<file path="config.mk">
export PLATFORM = ihp-sg13g2
export DESIGN_NAME = deserializador_fifo
export DESIGN_NICKNAME = d
export VERILOG_FILES = /design/src/rtl/deserializador_pkg.sv /design/src/rtl/fifo_sync.sv /design/src/rtl/deserializador_fifo.sv
export SDC_FILE = /design/constraint.sdc
export NUM_CORES = 1
export LEC_CHECK = 0
export ABC_AREA = 1
export BUFFER_PORTS_ARGS = -buffer_cell sg13g2_buf_4
export CORE_UTILIZATION = 65
export CTS_BUF_LIST = sg13g2_buf_4 sg13g2_buf_8
export DETAILED_ROUTE_END_ITERATION = 8
export PLACE_DENSITY_LB_ADDON = 0.08
export SKIP_LAST_GASP = 1
export SYNTH_ARGS = -nofsm -noshare
export SYNTH_HDL_FRONTEND = slang
export SYNTH_SLANG_ARGS = --single-unit
</file>
<file path="constraint.sdc">
create_clock -name clock_100KHz -period 2.3 [get_ports clock_100KHz]
set_clock_uncertainty 0.1 [all_clocks]
set_input_delay 0.115 -clock clock_100KHz [delete_from_list [all_inputs] [get_ports clock_100KHz]]
set_output_delay 0.115 -clock clock_100KHz [all_outputs]
set_load 0.01 [all_outputs]
</file>
<file path="src/rtl/deserializador_pkg.sv">
// Shared definitions for the serial-to-parallel receiver with output FIFO.
// Holds the receiver FSM state type and the default word width and FIFO depth.
package deserializador_pkg;

    localparam int unsigned DEFAULT_WIDTH = 8;
    localparam int unsigned DEFAULT_DEPTH = 4;

    typedef enum logic {
        StIdle   = 1'b0,
        StRecebe = 1'b1
    } state_t;

endpackage

</file>
<file path="src/rtl/fifo_sync.sv">
// Synchronous first-word-fall-through FIFO.
// Ports:
//   clk    - clock, all state updates on the rising edge
//   reset  - synchronous active-low reset (empties the FIFO, clears head)
//   push   - write wdata (ignored when full)
//   pop    - drop the head word (ignored when empty)
//   wdata  - word to write
//   full   - count == DEPTH
//   empty  - count == 0
//   count  - words currently stored
//   head   - oldest word; holds its last value once the FIFO drains
module fifo_sync #(
    parameter int unsigned WIDTH = 8,
    parameter int unsigned DEPTH = 4
) (
    input  logic                       clk,
    input  logic                       reset,
    input  logic                       push,
    input  logic                       pop,
    input  logic [WIDTH-1:0]           wdata,
    output logic                       full,
    output logic                       empty,
    output logic [$clog2(DEPTH+1)-1:0] count,
    output logic [WIDTH-1:0]           head
);

    localparam int unsigned PW = $clog2(DEPTH);
    localparam int unsigned CW = $clog2(DEPTH + 1);

    logic [WIDTH-1:0] mem [DEPTH];
    logic [PW-1:0]    rd_ptr_q, wr_ptr_q, rd_ptr_d, wr_ptr_d;
    logic [CW-1:0]    count_q, count_d;
    logic [WIDTH-1:0] head_q, head_d;
    logic             do_push, do_pop;

    assign full    = (count_q == CW'(DEPTH));
    assign empty   = (count_q == '0);
    assign do_push = push & ~full;
    assign do_pop  = pop & ~empty;
    assign count   = count_q;
    assign head    = head_q;

    always_comb begin
        rd_ptr_d = do_pop  ? rd_ptr_q + PW'(1) : rd_ptr_q;
        wr_ptr_d = do_push ? wr_ptr_q + PW'(1) : wr_ptr_q;
        count_d  = count_q;
        if (do_push && !do_pop) begin
            count_d = count_q + CW'(1);
        end else if (do_pop && !do_push) begin
            count_d = count_q - CW'(1);
        end
        // Head is registered so it can hold its value after the last pop.
        // When the new head slot is the one being written this edge, forward wdata.
        head_d = head_q;
        if (count_d != '0) begin
            head_d = (do_push && (wr_ptr_q == rd_ptr_d)) ? wdata : mem[rd_ptr_d];
        end
    end

    always_ff @(posedge clk) begin
        if (!reset) begin
            rd_ptr_q <= '0;
            wr_ptr_q <= '0;
            count_q  <= '0;
            head_q   <= '0;
        end else begin
            rd_ptr_q <= rd_ptr_d;
            wr_ptr_q <= wr_ptr_d;
            count_q  <= count_d;
            head_q   <= head_d;
        end
    end

    // Storage needs no reset: pointers and count define what is valid.
    always_ff @(posedge clk) begin
        if (reset && do_push) begin
            mem[wr_ptr_q] <= wdata;
        end
    end

endmodule

</file>
<file path="src/rtl/deserializador_fifo.sv">
// Serial-to-parallel receiver feeding an output FIFO.
// Bits arrive one per cycle on data_in while write_in is high; each WIDTH bits form a word
// that is pushed into a first-word-fall-through FIFO for the consumer.
// Ports:
//   clock_100KHz - sole clock
//   reset        - synchronous active-low reset
//   data_in      - serial bit, sampled when write_in=1
//   write_in     - bit-valid strobe
//   ack_in       - pop request for the FIFO head word
//   data_out     - FIFO head word
//   data_ready   - FIFO not empty
//   status_out   - FIFO full; sender must hold write_in low
//   count_out    - words stored in the FIFO
//   abort_out    - one-cycle pulse when a partial word is discarded
//   overflow_out - sticky flag: a bit was offered while full
module deserializador_fifo
    import deserializador_pkg::*;
#(
    parameter int unsigned WIDTH     = DEFAULT_WIDTH,
    parameter int unsigned DEPTH     = DEFAULT_DEPTH,
    parameter bit          MSB_FIRST = 1'b0
) (
    input  logic                       clock_100KHz,
    input  logic                       reset,
    input  logic                       data_in,
    input  logic                       write_in,
    input  logic                       ack_in,
    output logic [WIDTH-1:0]           data_out,
    output logic                       data_ready,
    output logic                       status_out,
    output logic [$clog2(DEPTH+1)-1:0] count_out,
    output logic                       abort_out,
    output logic                       overflow_out
);

    localparam int unsigned CW = $clog2(WIDTH);
    localparam logic [CW-1:0] LAST = CW'(WIDTH - 1);

    state_t           state_q;
    logic [CW-1:0]    bit_cnt_q;
    logic [WIDTH-1:0] word_q;
    logic [WIDTH-1:0] word_next;
    logic [CW-1:0]    bit_idx;
    logic             abort_q, overflow_q;
    logic             full, empty;
    logic             accept, last_bit, push;

    assign status_out   = full;
    assign data_ready   = ~empty;
    assign abort_out    = abort_q;
    assign overflow_out = overflow_q;

    always_comb begin
        accept    = write_in & ~full;
        last_bit  = (bit_cnt_q == LAST);
        push      = accept & last_bit;
        bit_idx   = MSB_FIRST ? (LAST - bit_cnt_q) : bit_cnt_q;
        word_next = word_q;
        word_next[bit_idx] = data_in;
    end

    always_ff @(posedge clock_100KHz) begin
        if (!reset) begin
            state_q    <= StIdle;
            bit_cnt_q  <= '0;
            word_q     <= '0;
            abort_q    <= 1'b0;
            overflow_q <= 1'b0;
        end else begin
            abort_q <= 1'b0;
            if (write_in && full) begin
                overflow_q <= 1'b1;
            end
            unique case (state_q)
                StIdle: begin
                    // WIDTH >= 2, so the first bit never completes a word.
                    if (accept) begin
                        word_q    <= word_next;
                        bit_cnt_q <= CW'(1);
                        state_q   <= StRecebe;
                    end
                end
                StRecebe: begin
                    if (accept) begin
                        if (last_bit) begin
                            word_q    <= '0;
                            bit_cnt_q <= '0;
                            state_q   <= StIdle;
                        end else begin
                            word_q    <= word_next;
                            bit_cnt_q <= bit_cnt_q + CW'(1);
                        end
                    end else if (!write_in) begin
                        // Counter is always nonzero here, so a dropped strobe is an abort.
                        word_q    <= '0;
                        bit_cnt_q <= '0;
                        abort_q   <= 1'b1;
                        state_q   <= StIdle;
                    end
                end
                default: state_q <= StIdle;
            endcase
        end
    end

    fifo_sync #(
        .WIDTH (WIDTH),
        .DEPTH (DEPTH)
    ) u_fifo (
        .clk   (clock_100KHz),
        .reset (reset),
        .push  (push),
        .pop   (ack_in),
        .wdata (word_next),
        .full  (full),
        .empty (empty),
        .count (count_out),
        .head  (data_out)
    );

endmodule

</file>
After elaboration in Yosys (flattened, before gate mapping). Memories as Yosys holds them, arrays and structs flattened. A register that Yosys moved wholly into a read port is not among the register bits. Index checks and enable logic that the tools add are counted.

Bits in writable memories: 32. Logic and storage cells: 64. Memories: 1. Flip-flop bits (word level): 21.

Memory list: u_fifo.mem (depth 4, bits a word 8, rd ports 1, clocked after Yosys merged registers in 1, write ports 1, RTL line fifo_sync.sv:30) `logic [WIDTH-1:0] mem [DEPTH];`.

Magnitude comparators: 2. Muxes and demuxes: 24. $add $sub $neg: 5. Eq/ne operators: 4. Reduce and logical (&&, ||, !) cells: 12. Bitwise logic cells: 8.

Operator list (number): $mux 8 (4); $mux 3 (6); $pmux 8 s2 (1); $bwmux 8 (1); $mux 1 (8); $add 3x1->3 const B (2); $eq 3x3->1 const B (2); $pmux 3 s2 (1); $logic_and 1x1->1 (5); $add 2x1->2 const B (2); $and 1x1->1 (4); $lt 3x4->1 const B (1); $not 1->1 (4); $demux 1 s3 (1); $ge 3x1->1 const B (1); $logic_not 1->1 (3); $logic_not 3->1 (1); $ne 3x2->1 const B (1); $reduce_bool 3->1 (1); $reduce_or 3->1 (1); $sub 3x1->3 const B (1); $mux 2 (1); $ne 2x2->1 const B (1); $pmux 1 s2 (1); $reduce_and 2->1 (1).

Logic depth before layout (Yosys ltp). Gate-level depths: netlist (run 1).

Depth after elaboration: 10. Mapped depth: 14. Gate-level depth less buffers: 12.

Hierarchy. Synthesis (run 1) repeated with hierarchy kept, for this count alone.

Cell total of the unflattened synthesis: 433. Area total of the unflattened synthesis: 6127.2 um2.

By module, submodules not included: fifo_sync (seq. area each 2302.5 um2, instances 1, area each 4579.5 um2, cells each 320); deserializador_fifo (seq. area each 685.8 um2, instances 1, area each 1547.7 um2, cells each 113).

Worst setup path before layout (run 1). No wires, ideal clock.

Path type: reg2reg. Start point: reg u_fifo.count_q[0], in the netlist u_fifo.count[0]. End point: reg u_fifo.head_q[1], in the netlist u_fifo.head[1], read port of u_fifo.mem. Path buffers: 1. Setup slack: 856 ps. Period minus slack after synthesis: 1444 ps. Arrival time: 1224 ps. Library setup time: 120 ps. Stages on the path, launching flop included: 13. Cell sequence: dfrbpq_1 nor2_2 nand2_1 nand2_2 nor2b_1 nand2_1 nand3_1 nand2_1 nor2_2 and2_1 buf_8 nor2_1 nor2_1.

Word-level cells in the longest chain between the ends: 10. Elaborated cells between the ends (all ways): 18.

Ends and longest elaborated chain: start, declared (RTL line fifo_sync.sv:32) `logic [CW-1:0] count_q, count_d;`; start signal, assigned (RTL line fifo_sync.sv:69) `count_q <= count_d;`; $eq 3x3->1 (RTL line fifo_sync.sv:36) `assign full = (count_q == CW'(DEPTH));`; $not 1->1 (RTL line fifo_sync.sv:38, deserializador_fifo.sv:54); $and 1x1->1 (RTL line deserializador_fifo.sv:54) `accept = write_in & ~full;`; $and 1x1->1 (RTL line deserializador_fifo.sv:56) `push = accept & last_bit;`; $and 1x1->1 (RTL line fifo_sync.sv:38) `assign do_push = push & ~full;`; $logic_not 1->1 (RTL line fifo_sync.sv:49) `end else if (do_pop && !do_push) begin`; $logic_and 1x1->1 (RTL line fifo_sync.sv:49); $mux 3 (RTL line fifo_sync.sv:49); $mux 3 (RTL line fifo_sync.sv:47) `if (do_push && !do_pop) begin`; $reduce_bool 3->1 (RTL line fifo_sync.sv:55) `if (count_d != '0) begin`; end, declared (RTL line fifo_sync.sv:33) `logic [WIDTH-1:0] head_q, head_d;`.

Several ways; a longest one is shown, not always the timed one. A chain may end at the register's enable or synchronous reset.

Final worst setup path (run 1).
Start point: reg u_fifo.count_q[2], in the netlist u_fifo.count[2]. End point: reg u_fifo.head_q[1], in the netlist u_fifo.head[1], read port of u_fifo.mem.

Same word-level chain as after synthesis.

==> results.md, run 1 <==
Drt:
- Dividing the detail-routed wire length by the instance count gives 19.65 um.
- The detailed router finished its first iteration with 190 violations.
- The DRC violation count after routing is 0.
- In this run the remaining antenna-violating nets after routing total 0.
- Summing over every cut layer, the via total after detailed routing is 3,036.
- Wires add up to 10,850 um.
- The pre-antenna-repair detailed-routing pass consisted of 4 iterations.
- After detailed routing, the number of vias per cell comes to 5.500.

STA:
- Setup violations remaining at the end of the flow were counted as 0.
- The relative max-transition margin is 0.7968.
- The number of max-fanout violations in the final report is 1.
- Based on the critical path, the design can be clocked at up to 567.0 MHz.
- For the pin with the worst max-slew slack, the measured transition is 0.5095 ns.
- The time the worst path needs with I/O delays and setup is 1.764 ns.
- The share of the cycle needed by the critical path after routing is 0.7668.
- The total count of max-transition violations in the final report is 0.
- Setup repair after global routing left no endpoint under its margin.
- The worst hold slack is 0.1351 ns.
- Summed over all failing endpoints, the final setup total negative slack is 0 ns.
- The final hold violation count is 0.

Global route:
- Entering global routing, the biggest net connects 17 pins.
- The total track usage is 0.09209.
- The number of global-route vias before repair is 2,944.
- The initial antenna violation count is 0.
- The first global-routing pass estimated 17,940 um of wire.
- The remaining global-route overflow is 0.

Setup path:
- STA puts the critical path data required time at 2.41 ns.
- The worst setup slack for register-to-register paths is 0.54 ns.
- The terminus of the critical flop-to-flop path is u_fifo.head[1]$_SDFFE_PN0P_.
- The critical register-to-register path startpoint is u_fifo.count[2]$_SDFF_PN0_.
- The worst endpoint data arrival time is 1.87 ns.
- Along the worst path, the maximum fanout reaches 8.
- The worst setup path category is reg2reg.
- The critical path startpoint category is a flip-flop.
- The worst setup path is captured at a flip-flop.
- The count of cells along the worst register-to-register path is 13.

Synth:
- The share of the Yosys chip area taken by registers is 0.4971.
- The compound-cell area share of the yosys netlist was 0.1017.
- By area the synthesized netlist is led by dfrbpq_1, nand2_1, nand3_1, o21ai_1, inv_1.
- Of the total synthesized cell area, the portion taken by XOR and XNOR cells is 0.004829.
- The number of register bits inferred by synthesis is 61.
- The number of unique standard cell types used by synthesis is 24.
- The fraction of the mapped netlist area in simple logic gates is 0.3172.
- Each instance of the synthesized netlist takes up on average 13.63 um^2.
- The synthesized netlist occupies a cell area of 6011 um^2.
- After synthesis, the share of cell area in mux cells is 0.
- By area, the combinational part of the netlist is dominated by simple AND/OR/NAND/NOR gates.
- The count of warnings emitted by yosys is 1.
- Of the post-synthesis cell area, the dominant cell type holds 0.4971.
- Of all cell types, the one taking the most synthesized area is dfrbpq_1.
- After technology mapping, the gate count stands at 441.

Floorplanning:
- The overall die area is 17,200 um^2.
- For this configuration, the core starts out at a cell density of 0.6659.
- The floorplan step set the die width to 131.2 um.
- The initialized floorplan defines 25 standard-cell rows.
- For this design the top-level I/O count stands at 20.
- From bottom edge to top edge, the die measures 131.2 um.
- The floorplan step defined a core boundary enclosing 9027 um^2.
- The inserted tap cell count is 0.

Clock tree:
- The number of buffers on the longest clock path is 2.
- The number of hold buffers added after cts is 3.
- The CTS sink count is 61.
- CTS placed an instance of buf_4 at the clock tree root.
- TritonCTS built the clock tree.
- The maximum level of the CTS H-tree is 4.
- The number of buffers added by the clock tree synthesis step is 17.
- Clock-pin slew was measured on the worst setup and hold paths at 0.03 ns.
- Buffers added to address setup during post-CTS repair amount to 0.
- The number of cells upsized or downsized after cts is 0.
- Clock latency on the worst-skew pair, taken at its later pin, is 0.32 ns.

Pwr:
- The total power density per cell area is 396.0 nW/um^2.
- The maximum resistive drop on vdd is 0.005653 V.
- The analysis attributes to cell leakage a power of 153.4 nW.

Min path:
- For hold timing, the worst endpoint is u_fifo.mem[2][7]$_DFFE_PP_.
- The instance count along the most critical hold path is 5.
- The worst hold path belongs to the class in2reg.
- The worst hold path begins at data_in.

Layout:
- The most frequent standard cell in the layout excluding fill and tap cells is nand2_1.
- The ratio of cells with drive above 1 in the final layout is 0.09420.
- The fill cell total of the finished layout is 400.
- The number of antenna diodes in the final layout is 0.
- The top cell types in the final layout, fill and taps aside, are nand2_1, inv_1, nand3_1, dfrbpq_1, tiehi.
- For this run, the number of standard cells in the final layout without fillers is 552.
- The final layout contains 556 nets.
- The layout overhead on the synthesized area is 20.16%.

Place:
- The number of port buffers is 19.
- The total half-perimeter wirelength after legalization and detailed placement is 8203 um.
- After detailed placement, the design holds a cell count of 529.
- The last weighted congestion value of the routability-driven placer is 0.4626.

Outcome:
- The flow ran to the end, but the final reports show violations.
- The final reports fail on fanout limit.

Run:
- The tool flagged a number of max-cap violations equal to 0.
[Yosys cell counts]
| cell | instances |
|---|---|
| nand2_1 | 117 |
| inv_1 | 62 |
| dfrbpq_1 | 61 |
| nand3_1 | 61 |
| o21ai_1 | 49 |
| nor2_1 | 31 |
| a21oi_1 | 14 |
| buf_1 | 11 |
| nand2_2 | 8 |
| nor3_1 | 5 |
| nor3_2 | 4 |
| buf_2 | 3 |
| nand2b_1 | 2 |
| nor2_2 | 2 |
| xnor2_1 | 2 |
| a21oi_2 | 1 |
| a221oi_1 | 1 |
| a22oi_1 | 1 |
| and2_1 | 1 |
| buf_8 | 1 |
| nand4_1 | 1 |
| nor2b_1 | 1 |
| nor2b_2 | 1 |
| tiehi | 1 |
[registers in the layout, summed over array words and instances, names as in the netlist, 2 cells and up]
name / flops
u_fifo.rd_ptr_q: 2
word_q: 8
u_fifo.wr_ptr_q: 2
bit_cnt_q: 3
u_fifo.count: 3
u_fifo.mem: 32
u_fifo.head: 8
[routing by layer]
| metal | vias up | GRT usage | routed length [um] |
|---|---|---|---|
| Metal1 | 1612 | - | - |
| Metal2 | 1333 | 0.2438 | 5799 |
| Metal3 | 91 | 0.1350 | 4461 |
| Metal4 | 0 | 0.004388 | 587 |
| Metal5 | - | 0 | 0 |
[area by class of cell]
| class | count | area, um^2 | share of cell area |
|---|---|---|---|
| Clock inverter | 3 | 16.33 | 0.002261 |
| Timing Repair Buffer | 46 | 499.0 | 0.06908 |
| Multi-Input combinational cell | 302 | 2547 | 0.3527 |
| Clock buffer | 17 | 391.9 | 0.05426 |
| Sequential cell | 61 | 2988 | 0.4137 |
| Inverter | 62 | 337.5 | 0.04672 |
| Tie cell | 61 | 442.7 | 0.06129 |
[kinds of logic (layout without fill, tap and decap cells)]
logic type	Yosys count	after routing
xor gates and xnor gates	2	2
DFF	61	61
other	1	61
AOI/OAI and AO/OA	66	66
buffers and inverters	77	128
and+or+nand+nor	234	234
[where the power goes]
part | switching (W) | internal, W
Sequential | 0.0000375 | 0.00148
Combinational | 0.000317 | 0.000203
Clock | 0.000296 | 0.000526
Total | 0.000651 | 0.00221
[worst max-delay path, cell delays in order (launching register included)]
cell and delay, ns:
dfrbpq_1 0.22, inv_1 0.10, nand2_2 0.07, nand3_1 0.23
nand2_2 0.14, buf_1 0.17, buf_1 0.18, nand2_1 0.08
nand3_1 0.06, nand2_1 0.07, nand2_1 0.05, nand2_1 0.06
nor2_1 0.06, nor2_1 0.04
[worst max-delay path by stage]
stage                                     startpoint                           to  cells past startpoint
final                     u_fifo.count[2]$_SDFF_PN0_  u_fifo.head[1]$_SDFFE_PN0P_                     13
after global routing      u_fifo.count[0]$_SDFF_PN0_  u_fifo.head[3]$_SDFFE_PN0P_                     13
after CTS                 u_fifo.count[0]$_SDFF_PN0_  u_fifo.head[1]$_SDFFE_PN0P_                     13
after detailed placement  u_fifo.count[0]$_SDFF_PN0_  u_fifo.head[1]$_SDFFE_PN0P_                     13
after global placement    u_fifo.count[0]$_SDFF_PN0_  u_fifo.head[1]$_SDFFE_PN0P_                     13
after floorplan           u_fifo.count[0]$_SDFF_PN0_  u_fifo.head[1]$_SDFFE_PN0P_                     12
[per-stage QoR]
step	area [um^2]	setup WS, ns	util	power, W
4_1_cts	7223	0.5517	0.8002	0.002874
3_3_place_gp	6766	0.6156	0.7495	0.002033
6_report	7223	0.5364	0.8002	0.002860
5_1_grt	7223	0.3542	0.8002	0.002990
3_5_place_dp	6766	0.5723	0.7495	0.002046
2_1_floorplan	6447	0.8560	-	0.001872
(Power assumes the default switching activity.)
==> run 2, diff against run 1 <==
CORE_UTILIZATION = 56   (was 65)
clock period = 1.49 ns   (was 2.3 ns; I/O delays follow)
==> results.md, run 2 (synthesized netlist as in run 1, its figures left out) <==
STA:
- The final hold violation count is 0 (unchanged).
- The total count of max-transition violations in the final report is 0 (unchanged).
- The slew at the pin closest to its max-slew limit is 0.2942 ns (-0.2154 ns).
- The count of endpoints failing setup in the final report was 0 (unchanged).
- The relative max-transition margin is 0.8827 (+0.08589).
- The number of max-fanout violations in the final report is 1 (unchanged).
- The share of the cycle needed by the critical path after routing came to 0.9955 (+0.2287).
- The time the worst path needs with I/O delays and setup is 1.483 ns (-0.2804 ns).
- The total negative slack for setup checks is 0 ns (unchanged).
- The maximum achievable frequency is 674.2 MHz (+19%).
- Setup repair after global routing could not meet its margin everywhere.

Run:
- The count of maximum capacitance violations is 0 (unchanged).

Pwr:
- The net switching power figure was 0.001054 W (+62%).
- The maximum resistive drop on vdd is 0.006822 V (+21%).
- The switching power share of the total was 0.2311 (+0.003654).
- The internal cell power was 0.003505 W (+59%).
- The combinational share of power is 0.205 (+0.023).
- The proportion of power drawn by the clock network is 0.279 (-0.009).
- The standby leakage power is 213.5 nW (+39%).
- The total power density per cell area came to 592.0 nW/um^2 (+50%).
- The register share of total power is 0.515 (-0.016).
- The final total power is 0.004559 W (+59%).

Place:
- The total placed instance area is 6978 um^2 (+3.1%).
- The cell count after placement was 554 (+4.7%).
- The last weighted congestion value of the routability-driven placer was 0.4571 (-1.2%).
- The total half-perimeter wirelength after legalization and detailed placement is 8922 um (+8.8%).
- The number of port buffers is 19 (unchanged).

Floorplanning:
- The effective utilization at floorplan was 0.5707 (-0.09521).
- The inserted tap cell count is 0 (unchanged).
- The die outline width is 138.6 um (+5.7%).
- The die outline height is 138.6 um (+5.7%).
- The placement row count is 27 (+8.0%).
- The core area was 10,530 um^2 (+17%).
- The number of placed I/O pins was 20 (unchanged).
- The overall die area is 19,210 um^2 (+12%).

Drt:
- The count of nets left with antenna violations after detail routing is 0 (unchanged).
- The DRC violation count after routing is 0 (unchanged).
- The number of vias in the routed layout is 3,246 (+6.9%).
- The first-pass detailed-route iteration total is 4 (unchanged).
- The number of DRC violations after detailed-routing iteration 0 is 273 (+44%).
- The routed wire length came to 11,790 um (+8.7%).
- The routed via count divided by cell count is 5.392 (-2.0%).
- The final routed wire length divided by cell count is 19.59 um (-0.33%).

Layout:
- The library cells used most frequently in the layout, excluding fill and tap cells, are nand2_1, inv_1, nand3_1, tiehi.
- The post-route cell area was 7700 um^2 (+6.6%).
- The most frequent standard cell in the layout excluding fill and tap cells is nand2_1.
- The number of inserted diodes came to 0 (unchanged).
- The most flop-heavy register is u_fifo.mem.
- The ratio of cells with drive above 1 in the final layout is 0.1329 (+0.03869).
- The number of flip-flops under the largest register name is 32 (unchanged).
- The layout net count is 606 (+9.0%).
- The post-route core utilization was 0.7311 (-0.06911).
- The count of non-filler cells in the finished layout is 602 (+9.1%).
- Relative to the synthesized area, the layout overhead comes to 28.10%.

Global route:
- The first-pass GRT wire length was 18,630 um (+3.9%).
- The remaining global-route overflow is 0 (unchanged).
- The maximum number of pins on one net before global-route repair is 17 (unchanged).
- The total track usage is 0.08614 (-0.005946).
- The initial antenna violation count is 0 (unchanged).
- The number of global-route vias before repair came to 3,094 (+5.1%).

Setup path:
- The library cell appearing most often on the critical path is nand2_2.
- By startpoint and endpoint, the worst setup path is classified as reg2reg.
- The number of buffer and inverter stages on the critical path was 3 (unchanged).
- The worst endpoint data arrival time came to 1.60 ns (-0.27 ns).
- The critical path startpoint category is a flip-flop.
- The maximum fanout along the worst path is 8 (unchanged).
- The signal on the critical path passes through inv_2, nand2_2, nand3_1, buf_1, nand2_2, nand2_2, a21oi_2, nand2_2, buf_1, nand2_1, nand2_1, nor2_1, nor2_1.
- The required time at the worst-slack endpoint was 1.61 ns (-0.80 ns).
- The worst stage delay on the critical path is 0.21 ns (-0.02 ns).
- The cell with the largest stage delay on the worst path is dfrbpq_2.
- The top cell family by delay on the critical path is simple AND/OR/NAND/NOR gates.
- The worst setup path is captured at a flip-flop.

Clock tree:
- The register clock-pin slew on the reported worst setup and hold paths is 0.03 ns (about the same).
- The worst-skew pair later-pin latency was 0.33 ns (about the same).
- TritonCTS built the clock tree.
- The maximum level of the CTS H-tree is 4 (unchanged).
- The root buffer cell is buf_4.
- The number of buffers on the longest clock path was 2 (unchanged).
- The number of buffers added by the clock tree synthesis step is 17 (unchanged).
- The CTS sink count came to 61 (unchanged).

Outcome:
- The flow ran to the end, but the final reports show violations.
- The final reports fail on fanout limit.

Min path:
- The min-delay analysis places its worst path in the category in2reg.
==> run 2: cell count changes in the layout (fill, tap and decap cells not counted), moves of 3 or more <==
cell,previous run,this run
dfrbpq_2,0,3
buf_1,24,58
buf_2,0,10
nand2_2,8,13
nand2_1,117,112
dfrbpq_1,61,58
buf_4,20,24
==> run 2: cell type report <==
class                           instances  area (um^2)
Sequential cell                        61         2994
Fill cell                             531         2832
Multi-Input combinational cell        302         2575
Timing Repair Buffer                   96        941.7
Tie cell                               61        442.7
Clock buffer                           17        391.9
Inverter                               62        339.3
Clock inverter                          3        16.33
==> run 2: power by group through the flow <==
stage / Combinational, W / Sequential [W] / Clock (W)
3_5_place_dp: 0.000836 / 0.00236 / 0
6_report: 0.000935 / 0.00235 / 0.00127
5_1_grt: 0.00103 / 0.00236 / 0.00137
4_1_cts: 0.000858 / 0.00235 / 0.00130
3_3_place_gp: 0.000820 / 0.00236 / 0
2_1_floorplan: 0.000518 / 0.00237 / 0
==> run 2: routing by layer <==
metal   GRT usage  wire (um)
Metal4   0.002188        708
Metal2     0.2273       6121
Metal5          0          0
Metal3     0.1280       4961
==> run 2: stage by stage <==
stage / setup WS, ns / hold slack (ns)
3_3_place_gp: -0.003660 / 0.1514
2_1_floorplan: 0.04597 / 0.1026
5_1_grt: -0.06952 / 0.05109
4_1_cts: 0.0006271 / 0.04020
6_report: 0.006758 / 0.04999
3_5_place_dp: -0.06250 / 0.1540
==> run 2: what timing repair did <==
item                                   in CTS  in global routing
endpoints found under the hold margin      20                  0
setup endpoints to repair                  16                 20
gates resized for setup                     7                 18
hold buffers                                3                  0
pin swaps                                   6                 11
setup buffers                               7                 18
==> run 2: worst paths after layout <==
check	endpoint	depth (start not counted)	startpoint	slack, ns
max	u_fifo.head[4]$_SDFFE_PN0P_	13	u_fifo.count[2]$_SDFF_PN0_	0.007
min	u_fifo.mem[1][7]$_DFFE_PP_	5	data_in	0.05
max reg2reg	u_fifo.head[4]$_SDFFE_PN0P_	13	u_fifo.count[2]$_SDFF_PN0_	0.007
min reg2reg	u_fifo.mem[0][6]$_DFFE_PP_	2	u_fifo.mem[0][6]$_DFFE_PP_	0.20
==> run 2: tightest hold or removal path, cell delays in order <==
cell     delay (ns)
buf_4          0.06
nand2_1        0.04
o21ai_1        0.15
nand2_1        0.08
o21ai_1        0.05
==> run 3, diff against run 2 <==
clock period = 1.3 ns   (was 1.49 ns; I/O delays follow)
==> results.md, run 3 (synthesized netlist as in run 1, its figures left out) <==
Min path:
- The worst hold path endpoint is word_q[7]$_SDFFE_PN0P_.
- The startpoint identified for the worst hold timing path is data_in.
- The instance count along the most critical hold path came to 5 (unchanged).
- The type of the worst min-delay path is in2reg.

Pwr:
- The standby leakage power is 196.8 nW (-7.8%).
- The maximum resistive drop on vdd is 0.007451 V (+9.2%).
- The final total power came to 0.005511 W (+21%).
- The total power density per cell area is 653.9 nW/um^2 (+10%).

Place:
- The number of port buffers came to 19 (unchanged).
- The setup slack at placement is -0.2159 ns (-0.1534 ns).
- The total half-perimeter wirelength after legalization and detailed placement is 9089 um (+1.9%).
- The last weighted congestion value of the routability-driven placer is 0.4920 (+7.6%).
- The total placed instance area is 7183 um^2 (+2.9%).

Setup path:
- The capturing element type of the critical path is a flip-flop.
- The worst setup slack for register-to-register paths is -0.18 ns (-0.19 ns).
- The top cell family by delay on the critical path is simple AND/OR/NAND/NOR gates.
- The worst endpoint data arrival time was 1.59 ns (about the same).
- The worst setup path is of the reg2reg kind.
- The worst register-to-register path begins at u_fifo.count[0]$_SDFF_PN0_.
- The required time at the worst-slack endpoint is 1.41 ns (-0.20 ns).
- The cell with the largest stage delay on the worst path is dfrbpq_2.
- The count of cells along the worst register-to-register path is 13 (unchanged).
- The worst stage delay on the critical path came to 0.18 ns (-0.03 ns).
- The terminus of the critical flop-to-flop path is u_fifo.head[4]$_SDFFE_PN0P_.
- The critical path startpoint category is a flip-flop.
- The maximum fanout along the worst path is 8 (unchanged).
- Walking the worst path, the cells encountered are nor2_2, nand2_2, nand3_1, buf_1, nand2_2, buf_8, nand2_1, nand3_1, nand2_1, nand2_2, nand2_1, nor2_2, nor2_1.
- The number of buffer and inverter stages on the critical path came to 2 (-1).

Clock tree:
- The register clock-pin slew on the reported worst setup and hold paths is 0.03 ns (about the same).
- The number of buffers on the longest clock path is 2 (unchanged).
- The root buffer cell is buf_4.
- The number of buffers added by the clock tree synthesis step is 17 (unchanged).
- The CTS sink count is 61 (unchanged).
- The maximum level of the CTS H-tree is 4 (unchanged).
- The TritonCTS clock tree is done.
- The worst-skew pair later-pin latency is 0.33 ns (about the same).

Drt:
- The routed wire length was 13,080 um (+11%).
- The number of DRC violations after detailed-routing iteration 0 is 265 (-2.9%).
- The length of routed Metal4 wiring came to 971 um (+37%).
- The count of nets left with antenna violations after detail routing came to 0 (unchanged).
- The first-pass detailed-route iteration total came to 4 (unchanged).
- The DRC violation count after routing is 0 (unchanged).
- The routed via count divided by cell count is 5.487 (+1.8%).
- The final routed wire length divided by cell count came to 20.83 um (+6.4%).
- The post-route Metal2 wirelength was 7038 um (+15%).
- The amount of wire on Metal3 after detailed routing is 5045 um (+1.7%).
- The number of vias in the routed layout is 3,446 (+6.2%).

Layout:
- The ratio of cells with drive above 1 in the final layout is 0.2404 (+0.1076).
- The top cell types in the final layout, fill and taps aside, are nand2_1, inv_1, nand3_1, tiehi, dfrbpq_1.
- The layout net count is 621 (+2.5%).
- The number of inserted diodes is 0 (unchanged).
- The post-route cell area is 8428 um^2 (+9.4%).
- The register with the most flip-flops in the final layout is u_fifo.mem.
- The number of flip-flops under the largest register name was 32 (unchanged).
- The library cell used most frequently in the layout, excluding fill and tap cells, is nand2_1.
- From synthesis to final layout, the design area changed by 40.21%.
- The post-route core utilization is 0.8002 (+0.06908).
- The fill cell total of the finished layout came to 437 (-18%).

STA:
- The final hold violation count is 0 (unchanged).
- The relative max-transition margin is 0.8991 (+0.01642).
- The slew at the pin closest to its max-slew limit came to 0.2530 ns (-0.04117 ns).
- The share of the cycle needed by the critical path after routing was 1.140 (+0.1441).
- The number of max-fanout violations in the final report is 1 (unchanged).
- The total count of max-transition violations in the final report is 0 (unchanged).
- The time the worst path needs with I/O delays and setup is 1.481 ns (-0.001790 ns).
- Setup repair after global routing could not meet its margin everywhere.
- The maximum achievable frequency is 675.0 MHz (+0.12%).
- The count of endpoints failing setup in the final report is 40 (+40).
- The final worst setup slack is -0.1815 ns (-0.1882 ns).

Global route:
- The total track usage was 0.09379 (+0.007646).
- The number of global-route vias before repair is 3,365 (+8.8%).
- The remaining global-route overflow is 0 (unchanged).
- The initial antenna violation count is 0 (unchanged).
- The first-pass GRT wire length is 20,480 um (+9.9%).
- The maximum number of pins on one net before global-route repair came to 17 (unchanged).

Outcome:
- The checks that failed: fanout limit, setup timing.
- The flow ran to the end, but the final reports show violations.

Floorplanning:
- The overall die area is 19,210 um^2 (unchanged).
- The effective utilization at floorplan was 0.5707 (unchanged).
- The die outline width is 138.6 um (unchanged).
- The placement row count is 27 (unchanged).
- The core area is 10,530 um^2 (unchanged).
- The number of placed I/O pins came to 20 (unchanged).
- The die outline height is 138.6 um (unchanged).
- The inserted tap cell count was 0 (unchanged).

Run:
- The count of maximum capacitance violations is 0 (unchanged).
[run 3: cell count changes in the layout (fill, tap and decap cells not counted), moves of 5 or more]
cell | previous run | this run
nand2_1 | 112 | 81
nand2_2 | 13 | 44
buf_1 | 58 | 45
buf_8 | 18 | 30
inv_1 | 64 | 75
buf_2 | 10 | 20
nor2_1 | 30 | 21
nor2_2 | 3 | 12
buf_16 | 0 | 5
[run 3: power by group]
group,switching [W],total [W],internal (W)
clock network,0.000575,0.00153,0.000957
registers,0.0000592,0.00268,0.00262
logic,0.000707,0.00130,0.000589
total,0.00134,0.00551,0.00417
[run 3: area by class of cell]
cell class / instances / area [um^2] / share of cell area
inverter: 62 / 339.3 / 0.04026
clock inverter: 14 / 76.20 / 0.009042
sequential: 61 / 2997 / 0.3557
clock buffer: 17 / 391.9 / 0.04650
tie: 61 / 442.7 / 0.05253
multi-input combinational: 302 / 2720 / 0.3227
timing repair buffer: 111 / 1461 / 0.1733
[run 3: timing repair]
action | CTS | global route
hold buffers | 2 | 0
setup buffers | 25 | 7
hold endpoints to repair | 19 | 0
pin swaps | 20 | 14
setup endpoints to repair | 37 | 51
gates resized for setup | 48 | 35
[run 3: metal layers]
layer,track usage,share of wire,up-vias
Metal1,-,-,1761
Metal2,0.2521,0.54,1525
Metal3,0.1327,0.39,156
Metal4,0.006563,0.074,4
Metal5,0,0.0022,-
[run 3: how the worst max path moves through the flow]
stage	start	end	slack (ns)	depth (start not counted)
final	u_fifo.count[0]$_SDFF_PN0_	u_fifo.head[4]$_SDFFE_PN0P_	-0.18	13
after global routing	u_fifo.count[0]$_SDFF_PN0_	u_fifo.head[4]$_SDFFE_PN0P_	-0.30	12
after CTS	u_fifo.count[1]$_SDFF_PN0_	u_fifo.head[3]$_SDFFE_PN0P_	-0.09	13
after detailed placement	u_fifo.count[1]$_SDFF_PN0_	u_fifo.head[7]$_SDFFE_PN0P_	-0.22	10
after global placement	u_fifo.count[1]$_SDFF_PN0_	u_fifo.head[7]$_SDFFE_PN0P_	-0.13	10
after floorplan	u_fifo.count[1]$_SDFF_PN0_	u_fifo.head[1]$_SDFFE_PN0P_	-0.10	11
[run 3: worst min-delay path: cells and delay by family]
kind,cells,cell delay (ns)
AND/OR/NAND/NOR,2,0.12
AO/OA/AOI/OAI,2,0.19
buffers and inverters,1,0.06
[run 3: metrics by stage]
step	hold slack, ns	cells	TNS (ns)
floorplan	0.09313	501	-0.8247
global placement	0.1512	568	-2.328
detailed placement	0.1504	568	-4.153
CTS	0.02872	625	-1.698
global route	0.07117	628	-7.462
finish	0.04583	628	-3.844
